<file path="src/rtl/rec_pkg.sv">
// rtl/rec_pkg.sv - shared recorder state encoding and track address helpers
package rec_pkg;

    typedef enum logic [2:0] {
        IDLE   = 3'd0,
        RD_LEN = 3'd1,
        REC    = 3'd2,
        WRITE  = 3'd3,
        WR_LEN = 3'd4
    } rec_state_e;

    // Region base; the header word lives at the base, samples start one word above it.
    function automatic logic [31:0] track_base(input logic [31:0] track, input logic [31:0] span);
        return track * span;
    endfunction

    function automatic logic [31:0] sample_addr(input logic [31:0] base, input logic [31:0] len);
        return base + 32'd1 + len;
    endfunction

endpackage

</file>
<file path="src/rtl/rec_decim.sv">
// rtl/rec_decim.sv - decimation counter: flags the accepted sample that should be stored
module rec_decim #(
    parameter int DECIM = 2
) (
    input  logic i_clk,
    input  logic i_rst_n,
    input  logic clr_i,
    input  logic acc_i,
    output logic keep_o
);
    localparam int CW = (DECIM > 1) ? $clog2(DECIM) : 1;
    localparam logic [CW-1:0] LAST = CW'(DECIM - 1);

    logic [CW-1:0] cnt_q, cnt_d;

    assign keep_o = acc_i && (cnt_q == LAST);

    always_comb begin
        cnt_d = cnt_q;
        if (clr_i) begin
            cnt_d = '0;
        end else if (acc_i) begin
            cnt_d = keep_o ? '0 : cnt_q + 1'b1;
        end
    end

    always_ff @(posedge i_clk or negedge i_rst_n) begin
        if (!i_rst_n) begin
            cnt_q <= '0;
        end else begin
            cnt_q <= cnt_d;
        end
    end

endmodule

</file>
<file path="src/rtl/record_core_mt.sv">
// rtl/record_core_mt.sv - multi-track recorder from codec stream into SDRAM track regions
module record_core_mt
    import rec_pkg::*;
#(
    parameter int ADDR_W     = 23,
    parameter int DATA_W     = 32,
    parameter int N_TRACK    = 4,
    parameter int TRACK_SPAN = 2**20,
    parameter int DECIM      = 2
) (
    input  logic                       i_clk,
    input  logic                       i_rst_n,
    input  logic                       rec_start,
    input  logic [$clog2(N_TRACK)-1:0] rec_track,
    input  logic                       rec_append,
    input  logic                       rec_pause,
    input  logic                       rec_stop,
    output logic                       rec_busy,
    output logic                       rec_done,
    output logic                       rec_full,
    output logic [ADDR_W-1:0]          rec_len,
    output logic                       sdram_read,
    output logic                       sdram_write,
    output logic [ADDR_W-1:0]          sdram_addr,
    output logic [DATA_W-1:0]          sdram_writedata,
    input  logic [DATA_W-1:0]          sdram_readdata,
    input  logic                       sdram_finished,
    output logic                       audio_ready,
    input  logic [DATA_W-1:0]          audio_data,
    input  logic                       audio_valid
);
    localparam logic [ADDR_W-1:0] MAX_LEN = ADDR_W'(TRACK_SPAN - 1);

    rec_state_e        state_q, state_d;
    logic [ADDR_W-1:0] len_q, len_d, base_q, base_d;
    logic [DATA_W-1:0] data_q, data_d;
    logic              stop_pend_q, stop_pend_d;
    logic              full_q, full_d;
    logic              done_q, done_d;
    logic              decim_clr, decim_acc, decim_keep;

    logic [31:0]       base_new_w, samp_addr_w;
    logic [ADDR_W-1:0] rd_len;
    logic              unused_bits;

    assign base_new_w  = track_base(32'(rec_track), 32'(TRACK_SPAN));
    assign samp_addr_w = sample_addr(32'(base_q), 32'(len_q));
    assign rd_len      = sdram_readdata[ADDR_W-1:0];
    assign unused_bits = ^{base_new_w[31:ADDR_W], samp_addr_w[31:ADDR_W],
                           sdram_readdata[DATA_W-1:ADDR_W]};

    assign rec_busy = (state_q != IDLE);
    assign rec_done = done_q;
    assign rec_full = full_q;
    assign rec_len  = len_q;

    rec_decim #(.DECIM(DECIM)) u_decim (
        .i_clk   (i_clk),
        .i_rst_n (i_rst_n),
        .clr_i   (decim_clr),
        .acc_i   (decim_acc),
        .keep_o  (decim_keep)
    );

    always_comb begin
        state_d         = state_q;
        len_d           = len_q;
        base_d          = base_q;
        data_d          = data_q;
        stop_pend_d     = stop_pend_q;
        full_d          = full_q;
        done_d          = 1'b0;
        decim_clr       = 1'b0;
        decim_acc       = 1'b0;
        audio_ready     = 1'b0;
        sdram_read      = 1'b0;
        sdram_write     = 1'b0;
        sdram_addr      = '0;
        sdram_writedata = '0;
        unique case (state_q)
            IDLE: begin
                if (rec_start) begin
                    base_d      = base_new_w[ADDR_W-1:0];
                    full_d      = 1'b0;
                    stop_pend_d = 1'b0;
                    decim_clr   = 1'b1;
                    if (rec_append) begin
                        state_d = RD_LEN;
                    end else begin
                        len_d   = '0;
                        state_d = REC;
                    end
                end
            end
            RD_LEN: begin
                sdram_read = 1'b1;
                sdram_addr = base_q;
                if (sdram_finished) begin
                    len_d   = (rd_len > MAX_LEN) ? MAX_LEN : rd_len;
                    state_d = REC;
                end
            end
            REC: begin
                if (len_q == MAX_LEN) begin
                    full_d  = 1'b1;
                    state_d = WR_LEN;
                end else begin
                    audio_ready = !rec_pause;
                    // A sample arriving together with stop is handshaken but never stored.
                    if (rec_stop) begin
                        state_d = WR_LEN;
                    end else if (audio_valid && audio_ready) begin
                        decim_acc = 1'b1;
                        if (decim_keep) begin
                            data_d  = audio_data;
                            state_d = WRITE;
                        end
                    end
                end
            end
            WRITE: begin
                sdram_write     = 1'b1;
                sdram_addr      = samp_addr_w[ADDR_W-1:0];
                sdram_writedata = data_q;
                if (rec_stop) begin
                    stop_pend_d = 1'b1;
                end
                if (sdram_finished) begin
                    len_d = len_q + 1'b1;
                    if (stop_pend_q || rec_stop) begin
                        state_d = WR_LEN;
                    end else if (len_q + 1'b1 == MAX_LEN) begin
                        full_d  = 1'b1;
                        state_d = WR_LEN;
                    end else begin
                        state_d = REC;
                    end
                end
            end
            WR_LEN: begin
                sdram_write     = 1'b1;
                sdram_addr      = base_q;
                sdram_writedata = DATA_W'(len_q);
                if (sdram_finished) begin
                    done_d  = 1'b1;
                    state_d = IDLE;
                end
            end
            default: state_d = IDLE;
        endcase
    end

    always_ff @(posedge i_clk or negedge i_rst_n) begin
        if (!i_rst_n) begin
            state_q     <= IDLE;
            len_q       <= '0;
            base_q      <= '0;
            data_q      <= '0;
            stop_pend_q <= 1'b0;
            full_q      <= 1'b0;
            done_q      <= 1'b0;
        end else begin
            state_q     <= state_d;
            len_q       <= len_d;
            base_q      <= base_d;
            data_q      <= data_d;
            stop_pend_q <= stop_pend_d;
            full_q      <= full_d;
            done_q      <= done_d;
        end
    end

endmodule

</file>
<file path="config.mk">
export PLATFORM = asap7
export DESIGN_NAME = record_core_mt
export DESIGN_NICKNAME = d
export VERILOG_FILES = /design/src/rtl/rec_pkg.sv /design/src/rtl/rec_decim.sv /design/src/rtl/record_core_mt.sv
export SDC_FILE = /design/constraint.sdc
export NUM_CORES = 1
export LEC_CHECK = 0
export BUFFER_PORTS_ARGS = -buffer_cell BUFx2_ASAP7_75t_R
export CORE_MARGIN = 1
export CORE_UTILIZATION = 53
export CORNER = WC
export CTS_CLUSTER_SIZE = 28
export DETAILED_ROUTE_END_ITERATION = 8
export PLACE_DENSITY = 0.95
export SYNTH_ARGS = -nofsm -noshare
export SYNTH_HDL_FRONTEND = slang
export SYNTH_SLANG_ARGS = --single-unit
</file>
<file path="constraint.sdc">
# times in ps, capacitances in fF
create_clock -name i_clk -period 680 [get_ports i_clk]
set_input_delay 68 -clock i_clk [delete_from_list [all_inputs] [get_ports i_clk]]
set_output_delay 68 -clock i_clk [all_outputs]
set_load 2 [all_outputs]
</file>
# Word-level counts from Yosys, hierarchy flattened
# Index checks and enable logic that the tools add are counted.
# totals
output_inout_bits,84
ramBits,0
memories,0
elab_cells,93
register_bits,64
inputBits,74
mem_bits_ro,0
latch_bits,0
# classes
n_lt_le_gt_ge,1
div,0
mux,43
n_mul,0
eq_ne,17
n_addsub,4
n_shift,0
reduce_logical,18
bitwise_logic,2
# ops
cell,count
$mux 23,5
$pmux 23 s3,1
$pmux 32 s2,1
$eq 23x20->1 const B,2
$pmux 23 s2,1
$mux 3,10
$add 22x1->23 const B,1
$add 23x1->23 const B,1
$add 23x23->23,1
$gt 23x20->1 const B,1
$mux 1,21
$ne 2x2->1 const B,9
$pmux 3 s5,1
$reduce_and 6->1,2
$reduce_and 5->1,2
$reduce_bool 3->1,3
$eq 3x2->1 const B,2
$ne 4x3->1 const B,1
$ne 4x4->1 const B,1
$reduce_bool 2->1,2
$reduce_or 2->1,2
$eq 3x1->1 const B,1
$eq 3x3->1 const B,1
$logic_not 3->1,1
other kinds (10),12

# Logic depth before layout (Yosys ltp)
# Gate-level depths: netlist of run 1.
# depth
ltp_word,12
depth_mapped,11
mapped_depth_nobuf,9

# Modules after synthesis
# Synthesis of run 1 repeated with hierarchy kept, for this count alone.
# unflattened
hier_cells,448
area_unflattened_um2,60.930
# modules_own_cells
module,area_per_inst_um2,n_inst,cells_per_inst,seq_area_each_um2
record_core_mt,60.055,1,442,23.882
rec_decim,0.875,1,6,0.379

# Worst setup path before layout of run 1
# No wires, ideal clock.
# synth_timing
path_kind,register -> output
startpoint,register len_q[6] (netlist: rec_len[6])
endpoint,output port sdram_addr[22]
path_buffers,2
path_slack_ps,86.9
arrival_ps,525.1
required_time_ps,612.0
stages_incl_launch_ff,12
path_cell_list,DFFASRHQNx1 > BUFx6f > OR4x1 > OR2x6 > BUFx12f > NOR3x1 > NAND2x1 > MAJx2 > INVx1 > FAx1 > XOR2x2 > AND2x2
# synth_between
elab_chain_len,2
# synth_lines
item,line,text
from (decl),record_core_mt.sv:35,"logic [ADDR_W-1:0] len_q, len_d, base_q, base_d;"
from (signal assigned),record_core_mt.sv:164,len_q <= len_d;
$add 23x23->23,rec_pkg.sv:18,return base + 32'd1 + len;
$pmux 23 s2,record_core_mt.sv:80,unique case (state_q)
to (decl),record_core_mt.sv:24,"output logic [ADDR_W-1:0] sdram_addr,"
# Every way passes these cells.

# Worst setup path after layout of run 1
# layout_timing
startpoint,register len_q[1] (netlist: rec_len[1])
endpoint,output port sdram_addr[22]
# Same word-level chain as after synthesis.

==> flow_summary.json, run 1 <==
{
  "io_buffer_count": 148,
  "whs_path_depth": 2,
  "reg2regPathDepth": 6,
  "yosys-top-cells-count": "64 x DFFASRHQNx1, 62 x OA21x2, 46 x NAND2x1",
  "ant_nets": 0,
  "r2r-start": "rec_len[10]",
  "grt_busiest_layer": "M2",
  "n_antenna_cell": 0,
  "skew_ps": 5.10,
  "reg2reg_slack_ps": 107,
  "hold_path_class": "in -> reg",
  "routed_wl_um": 1630,
  "ir_drop_v": 0.00429,
  "cp.arrival_ps": 598,
  "finalWorstPathRequiredPeriod_ps": 666,
  "fmax_mhz": 1500,
  "internal_power_mw": 0.339,
  "core_area_sq_um": 113,
  "synthDistinctLibCells": 37,
  "min-delay-start": "sdram_finished",
  "synthTopCellsByArea": "DFFASRHQNx1 39%, OA21x2 10%, NAND2x1 6.5%",
  "worstReg2RegEnd": "data_q[5]",
  "crit_type": "reg -> out",
  "status": "complete, no violations",
  "clock_latency_ps": 90,
  "fillers": 556,
  "synth.top_cell.area_share_pct": 39.5,
  "area_growth_pct": 28.0,
  "post_drt_wl_per_cell_um": 2.17,
  "fp.dieArea_sq_um": 163,
  "switching_share_pct": 41.8,
  "synth.largest_area_cell": "DFFASRHQNx1",
  "power_density_mw_per_mm2": 7420,
  "critPathCaptureType": "primary output",
  "rows": 39,
  "finalNetCount": 746,
  "grt_pass1_wl_um": 2490,
  "vias": 5404,
  "die_w_um": 12.8,
  "io_pins": 158,
  "cts_tree": "done",
  "syn_area_sq_um": 61.5,
  "max-clock-path-buffers": 2,
  "grt-ovfl-total": 0,
  "combPwrFrac_pct": 60.2,
  "max_stage_delay_ps": 99,
  "ys_warn_count": 1,
  "finalHoldViolCount": 0,
  "post-route-drc-count": 0,
  "drv_slew": 0,
  "start_util_pct": 54.6,
  "drtPass1Iterations": 4,
  "clk_pin_slew_ps": 32,
  "min_to": "rec_done",
  "leakage_nw": 866,
  "crit_path_top_delay_cell": "DFFASRHQNx1",
  "max_slew_margin_pct": 16.7,
  "final_area_sq_um": 78.7,
  "synth_top_flop_cell": "DFFASRHQNx1",
  "path_cells": "OR5x1 > OR2x6 > NOR3x2 > NAND2x2 > MAJx2 > INVx1 > FAx1 > XOR2x2 > AND2x2 > BUFx2",
  "use_m4_pct": 4.30,
  "dp_hpwl_um": 1240,
  "grt_usage_pct": 11.8,
  "syn_area_per_cell_sq_um": 0.137,
  "layout.area.seq_sq_um": 24.3,
  "timing.critical_path.buf_inv": 2,
  "async_flop_share_pct": 100,
  "p_sw_mw": 0.244,
  "die-height_um": 12.8,
  "power_frac_clock_pct": 9.6,
  "m2_usage_pct": 25.2,
  "synth_cells": 449,
  "cts_max_level": 3,
  "clock_sinks": 64,
  "setup_viol": 0,
  "yosys_register_bits": 64,
  "cap_viol_max_count": 0,
  "drtIter0Drc": 114,
  "multi_input_area_sq_um": 32.6,
  "worst_pin_slew_ps": 267,
  "avgViaCountPerCell": 7.17,
  "worst_setup_path_start_kind": "register",
  "path_max_fanout": 8,
  "synth_seq_area_share_pct": 39.5,
  "pwr-share-seq_pct": 30.2,
  "clockRootBuffer": "BUFx4",
  "cts_buffers": 9,
  "grt_max_degree": 54,
  "placed_area_sq_um": 75.9,
  "layout-drive-gt1-share_pct": 47.2,
  "ctsHoldBuffers": 0,
  "cpLargestDelayFamily": "simple AND/OR/NAND/NOR gates",
  "whs_ps": 4.96,
  "grt_use_m3_pct": 24.5,
  "gp_congestion": 0.575,
  "cp.required_ps": 612,
  "period_share_pct": 97.9,
  "grt_pass1_vias": 5026,
  "synth.most_common_cell": "DFFASRHQNx1"
}
## final cells by class
class | count | share of cell area, %
clock inverter | 5 | 0.500
sequential | 64 | 30.8
clock buffer | 11 | 1.35
tap | 78 | 2.89
tie | 64 | 3.56
timing repair buffer | 185 | 17.3
multi-input combinational | 308 | 41.4
inverter | 39 | 2.17
## per-stage QoR
stage | setup WS, ps | total power, mW | setup TNS (ps) | utilization [%] | cells
floorplan | 86.9 | 0.430 | 0 | - | 512
global placement | 65.9 | 0.511 | 0 | 67.4 | 722
detailed placement | 59.6 | 0.518 | 0 | 67.4 | 722
CTS | 4.30 | 0.577 | 0 | 69.1 | 742
global route | -3.99 | 0.602 | -4.37 | 69.9 | 754
finish | 14.4 | 0.584 | 0 | 69.9 | 754
## registers in the layout (all words and copies together) (netlist names)
name / flops
base_q: 2
data_q: 32
rec_len: 23
u_decim.cnt_q: 1
rec_full: 1
rec_done: 1
stop_pend_q: 1
state_q: 3
## cells in the final DEF (no fill, tap or decap), drive strengths merged
| cell type | instances |
|---|---|
| OA211 | 2 |
| INV | 44 |
| OAI21 | 4 |
| DFFASRHQN | 64 |
| TIEHI | 64 |
| OR2 | 17 |
| OA22 | 10 |
| AOI21 | 2 |
| OR4 | 11 |
| AO31 | 1 |
| AOI211 | 2 |
| NOR3 | 2 |
| FA | 1 |
| AND4 | 5 |
| OA31 | 1 |
| AND3 | 18 |
| OR5 | 3 |
| XNOR2 | 8 |
| BUF | 196 |
| OR3 | 30 |
| NOR2 | 16 |
| NAND2 | 46 |
| AO21 | 20 |
| AOI221 | 1 |
| MAJ | 1 |
| AND5 | 1 |
| OAI22 | 26 |
| AO32 | 3 |
| AND2 | 12 |
| AO221 | 1 |
| XOR2 | 2 |
| OA21 | 62 |
## worst max-delay path by stage
stage                endpoint  cells after the start  slack (ps)       start
2_1_floorplan  sdram_addr[22]                     11          87  rec_len[6]
3_3_place_gp   sdram_addr[22]                     10          66  rec_len[7]
3_5_place_dp   sdram_addr[22]                     10          60  rec_len[7]
4_1_cts        sdram_addr[22]                     10           4  rec_len[4]
5_1_grt        sdram_addr[22]                     10          -4  rec_len[1]
6_report       sdram_addr[22]                     10          14  rec_len[1]
## cells by family (layout without fill, tap and decap cells)
| kind of cell | after synthesis | in the layout | share of synthesized area (%) |
|---|---|---|---|
| AOI/OAI and AO/OA | 135 | 135 | 25.6 |
| xor gates and xnor gates | 10 | 10 | 2.61 |
| adders and majority gates | 2 | 2 | 0.545 |
| buffers and inverters | 76 | 240 | 7.83 |
| DFF | 64 | 64 | 39.5 |
| other | 1 | 64 | 0.0711 |
| and+or+nand+nor | 161 | 161 | 23.9 |
## repair_timing
action	in CTS	in global routing
resized for setup	2	0
setup buffers	4	12
pin swaps	1	2
endpoints found under the setup margin	2	2
## layer usage
metal | up-vias | wire (um)
M1 | 1932 | -
M2 | 2836 | 509
M3 | 527 | 812
M4 | 109 | 227
M5 | 0 | 84
M6 | 0 | 0
M7 | - | 0
## power by group through the flow
stage	logic, mW	registers, mW	clock network, mW
2_1_floorplan	0.251	0.179	0
3_3_place_gp	0.332	0.179	0
3_5_place_dp	0.337	0.180	0
4_1_cts	0.344	0.177	0.0565
5_1_grt	0.365	0.178	0.0594
6_report	0.351	0.176	0.0563
(Power assumes the default switching activity.)
==> run 2, diff against run 1 <==
- SETUP_SLACK_MARGIN: unset -> 20.0
==> run 2 against run 1 <==
Wire length up 0.67%; worst setup slack better by 17 ps; clock power about the same; worst hold slack better by 1.1 ps.
==> flow_summary.json, run 2 (same netlist as run 1, synthesis figures left out) <==
{
  "io_buffer_count": 148,
  "power_density_mw_per_mm2": 7440,
  "post-route-drc-count": 0,
  "max_slew_margin_pct": 16.2,
  "pwr-share-seq_pct": 30.1,
  "worst_pin_slew_ps": 268,
  "grt_usage_pct": 11.9,
  "fp.dieArea_sq_um": 163,
  "clockRootBuffer": "BUFx4",
  "leakage_nw": 863,
  "critPathCaptureType": "primary output",
  "cts_tree": "done",
  "fmax_mhz": 1540,
  "clk_pin_slew_ps": 33,
  "cp_common_cell": "BUFx2",
  "timing.critical_path.buf_inv": 3,
  "start_util_pct": 54.6,
  "max_stage_delay_ps": 161,
  "grt-ovfl-total": 0,
  "ant_nets": 0,
  "status": "complete, no violations",
  "core_area_sq_um": 113,
  "post_drt_wl_per_cell_um": 2.19,
  "cts_max_level": 3,
  "vias": 5449,
  "cp.arrival_ps": 581,
  "path_max_fanout": 23,
  "worst_setup_path_start_kind": "register",
  "cp.required_ps": 612,
  "layout_commonest_cell": "BUFx2",
  "cts_buffers": 9,
  "die-height_um": 12.8,
  "internal_power_mw": 0.339,
  "max-clock-path-buffers": 2,
  "gp_congestion": 0.575,
  "power_frac_clock_pct": 9.6,
  "layout_common_cells": "179 x BUFx2, 64 x DFFASRHQNx1, 64 x TIEHIx1",
  "crit_path_top_delay_cell": "DFFASRHQNx1",
  "drv_slew": 0,
  "clock_sinks": 64,
  "grt_setup_unrepaired": "false",
  "switching_share_pct": 41.9,
  "power_mw": 0.585,
  "setup_tns_ps": 0,
  "largest_reg_flops": 32,
  "regMostFlops": "data_q",
  "grt_pass1_wl_um": 2510,
  "die_w_um": 12.8,
  "combPwrFrac_pct": 60.2,
  "ir_drop_v": 0.00426,
  "setup_viol": 0,
  "ctsHoldBuffers": 0,
  "grt_max_degree": 54,
  "drtIter0Drc": 82,
  "n_antenna_cell": 0,
  "period_share_pct": 95.4,
  "avgViaCountPerCell": 7.25,
  "layout-drive-gt1-share_pct": 47.0,
  "hold_path_class": "in -> reg",
  "finalNetCount": 744,
  "drtPass1Iterations": 4,
  "path_cells": "INVx1 > NAND2x1 > BUFx2 > OAI22x1 > BUFx2",
  "finalWorstPathRequiredPeriod_ps": 649,
  "rows": 39,
  "io_pins": 158,
  "finalHoldViolCount": 0,
  "clock_latency_ps": 90,
  "p_sw_mw": 0.245,
  "dp_hpwl_um": 1240,
  "grt_pass1_vias": 5015,
  "area_growth_pct": 27.8,
  "cap_viol_max_count": 0,
  "routed_wl_um": 1650,
  "skew_ps": 5.74,
  "crit_type": "reg -> out",
  "cpLargestDelayFamily": "buffers and inverters"
}
==> run 2: metrics by stage <==
stage	worst slack, ps	std cells	cell area (sq um)	util (%)	hold slack [ps]
after floorplan	86.9	512	64.2	-	39.8
after global placement	65.9	722	75.9	67.4	102
after detailed placement	59.6	722	75.9	67.4	105
after CTS	23.3	744	78.0	69.2	3.75
after global routing	17.1	752	78.6	69.8	1.56
final	31.2	752	78.6	69.8	6.03
==> run 2: area by class of cell <==
type,count,area [sq um]
Clock buffer,11,1.06
Clock inverter,5,0.394
Fill cell,557,34.0
Inverter,39,1.71
Multi-Input combinational cell,308,32.6
Sequential cell,64,24.3
Tap cell,78,2.27
Tie cell,64,2.80
Timing Repair Buffer,183,13.5
==> run 2: worst paths after layout <==
kind,startpoint,to,slack [ps],cells after the start
hold reg to reg,u_decim.cnt_q,u_decim.cnt_q,105,2
max in group asynchronous,i_rst_n,data_q[27],505,2
setup / recovery,state_q[2],sdram_writedata[4],31,5
setup reg to reg,rec_len[1],data_q[5],100,7
hold / removal,sdram_finished,rec_done,6,2
min in group asynchronous,i_rst_n,rec_len[10],7,1
==> run 2: layer usage <==
metal,wire length (um),track usage (%),up-vias
M1,-,-,1929
M2,506,25.4,2888
M3,817,24.5,536
M4,238,4.27,96
M5,82,4.14,0
M6,0,0,0
M7,0,0,-
==> run 2: what timing repair did <==
item                                    CTS  global route
setup buffers                             6             8
endpoints found under the setup margin    2             4
resized for setup                         2             2
pin swaps                                 2             4
==> run 2: power groups by stage <==
stage / registers, mW / clock network (mW) / logic (mW)
4_1_cts: 0.177 / 0.0565 / 0.344
5_1_grt: 0.178 / 0.0593 / 0.365
3_3_place_gp: 0.179 / 0 / 0.332
2_1_floorplan: 0.179 / 0 / 0.251
6_report: 0.176 / 0.0564 / 0.352
3_5_place_dp: 0.180 / 0 / 0.337
==> run 3, diff against run 2 <==
- ABC_CLOCK_PERIOD_IN_PS: unset -> 680
- CORE_ASPECT_RATIO: unset -> 0.5
==> run 3 against run 2 <==
Critical path depth grew 2; wire length shrank 6.2%; clock-buffer cell count shrank 1; flip-flop and latch count is the same; non-clock buffer count grew 15; worst hold slack lost 0.73 ps; total power shrank 0.38%; combinational power is essentially flat; cell count shrank 1.2%; sequential share of layout area shrank 0.34 points; critical endpoint is now sdram_addr[18]; highest routed layer unchanged.
==> flow_summary.json, run 3 (same netlist as run 1, synthesis figures left out) <==
{
  "cp.arrival_ps": 577,
  "routed_wl_um": 1540,
  "crit_path_top_delay_cell": "DFFASRHQNx1",
  "max_stage_delay_ps": 98,
  "cp_common_cell": "BUFx2",
  "cap_viol_max_count": 0,
  "layout-drive-gt1-share_pct": 48.5,
  "grt_max_degree": 41,
  "period_share_pct": 94.8,
  "skew_ps": 5.72,
  "clockRootBuffer": "BUFx4",
  "whs_ps": 5.30,
  "grt_setup_unrepaired": "false",
  "worst_slack_ps": 35.5,
  "ant_nets": 0,
  "critPathCaptureType": "primary output",
  "drv_slew": 0,
  "clock_sinks": 64,
  "setup_tns_ps": 0,
  "reg2regPathDepth": 7,
  "worst_pin_slew_ps": 257,
  "layout_commonest_cell": "BUFx2",
  "power_density_mw_per_mm2": 7330,
  "regMostFlops": "data_q",
  "cp.required_ps": 612,
  "die-height_um": 9.62,
  "cts_tree": "done",
  "wl_m4_um": 201,
  "leakage_nw": 897,
  "grt_pass1_vias": 4925,
  "whs_path_depth": 2,
  "gp_congestion": 0.560,
  "die_w_um": 17.2,
  "grt_pass1_wl_um": 2380,
  "max-clock-path-buffers": 2,
  "routed-wl-m3_um": 741,
  "reg2reg_slack_ps": 62,
  "path_max_fanout": 11,
  "rows": 27,
  "post-route-drc-count": 0,
  "finalNetCount": 759,
  "finalWorstPathRequiredPeriod_ps": 645,
  "n_antenna_cell": 0,
  "crit_type": "reg -> out",
  "setup_viol": 0,
  "start_util_pct": 55.6,
  "finalHoldViolCount": 0,
  "status": "complete, no violations",
  "ir_drop_v": 0.00244,
  "largest_reg_flops": 32,
  "fmax_mhz": 1550,
  "hold_path_class": "in -> reg",
  "fp.dieArea_sq_um": 166,
  "io_pins": 158,
  "post_drt_wl_per_cell_um": 2.08,
  "path_cells": "OR5x1 > OR2x6 > BUFx2 > OR4x1 > OR2x2 > AOI211x1 > BUFx2",
  "avgViaCountPerCell": 7.18,
  "clock_latency_ps": 92,
  "cts_buffers": 9,
  "drtPass1Iterations": 4,
  "grt-ovfl-total": 0,
  "layout_common_cells": "188 x BUFx2, 64 x DFFASRHQNx1, 64 x TIEHIx1",
  "core_area_sq_um": 111,
  "io_buffer_count": 148,
  "cts_max_level": 3,
  "area_growth_pct": 29.2,
  "drtIter0Drc": 115,
  "max_slew_margin_pct": 19.7,
  "power_mw": 0.583,
  "vias": 5333,
  "grt_usage_pct": 11.3,
  "m2_length_um": 494,
  "dp_hpwl_um": 1180,
  "clk_pin_slew_ps": 35,
  "worst_setup_path_start_kind": "register",
  "place_ws_ps": 55.3
}
[run 3: changes by cell type in the layout (fill, tap and decap cells not counted), sizes merged]
cell | before | now
BUF | 194 | 208
INV | 44 | 45
[run 3: path summary, 6_finish.rpt]
check,from,end
hold reg to reg,u_decim.cnt_q,u_decim.cnt_q
min in group asynchronous,i_rst_n,stop_pend_q
hold / removal,audio_data[30],data_q[30]
setup reg to reg,rec_len[4],data_q[12]
max in group asynchronous,i_rst_n,data_q[2]
setup / recovery,rec_len[4],sdram_addr[18]
[run 3: what timing repair did]
action	4_1_cts	5_1_grt
endpoints found under the hold margin	13	13
hold buffers	2	13
pin swaps	4	3
setup buffers	9	1
resized for setup	2	4
setup endpoints to repair	2	3
[run 3: final cells by class]
cell class | count | area (sq um)
fill | 566 | 31.2
inverter | 39 | 1.72
multi-input combinational | 308 | 32.6
clock buffer | 10 | 1.09
sequential | 64 | 24.3
clock inverter | 6 | 0.525
timing repair buffer | 198 | 14.9
tie | 64 | 2.80
tap | 54 | 1.57
[run 3: critical path: cells and delay by family, from the launching register on]
family,cells,cell delay (ps)
AND/OR/NAND/NOR,4,254
buffers and inverters,2,102
flip-flops,1,98
AO/OA/AOI/OAI,1,30
[run 3: report_power, final]
part | internal, mW | switching, mW
Sequential | 0.142 | 0.0298
Clock | 0.0261 | 0.0345
Combinational | 0.173 | 0.176
Total | 0.341 | 0.241
[run 3: layer usage]
metal	share of wire, %	up-vias	track usage, %
M1	-	1959	-
M2	32	2779	23.9
M3	48	479	23.0
M4	13	116	4.04
M5	6.8	0	4.41
M6	0	0	0
M7	0	-	0
[run 3: metrics by stage]
stage | util, % | instance area, sq um | cells
2_1_floorplan | - | 64.2 | 512
3_3_place_gp | 68.5 | 75.8 | 702
3_5_place_dp | 68.5 | 75.8 | 702
4_1_cts | 70.8 | 78.4 | 729
5_1_grt | 71.8 | 79.4 | 743
6_report | 71.8 | 79.4 | 743
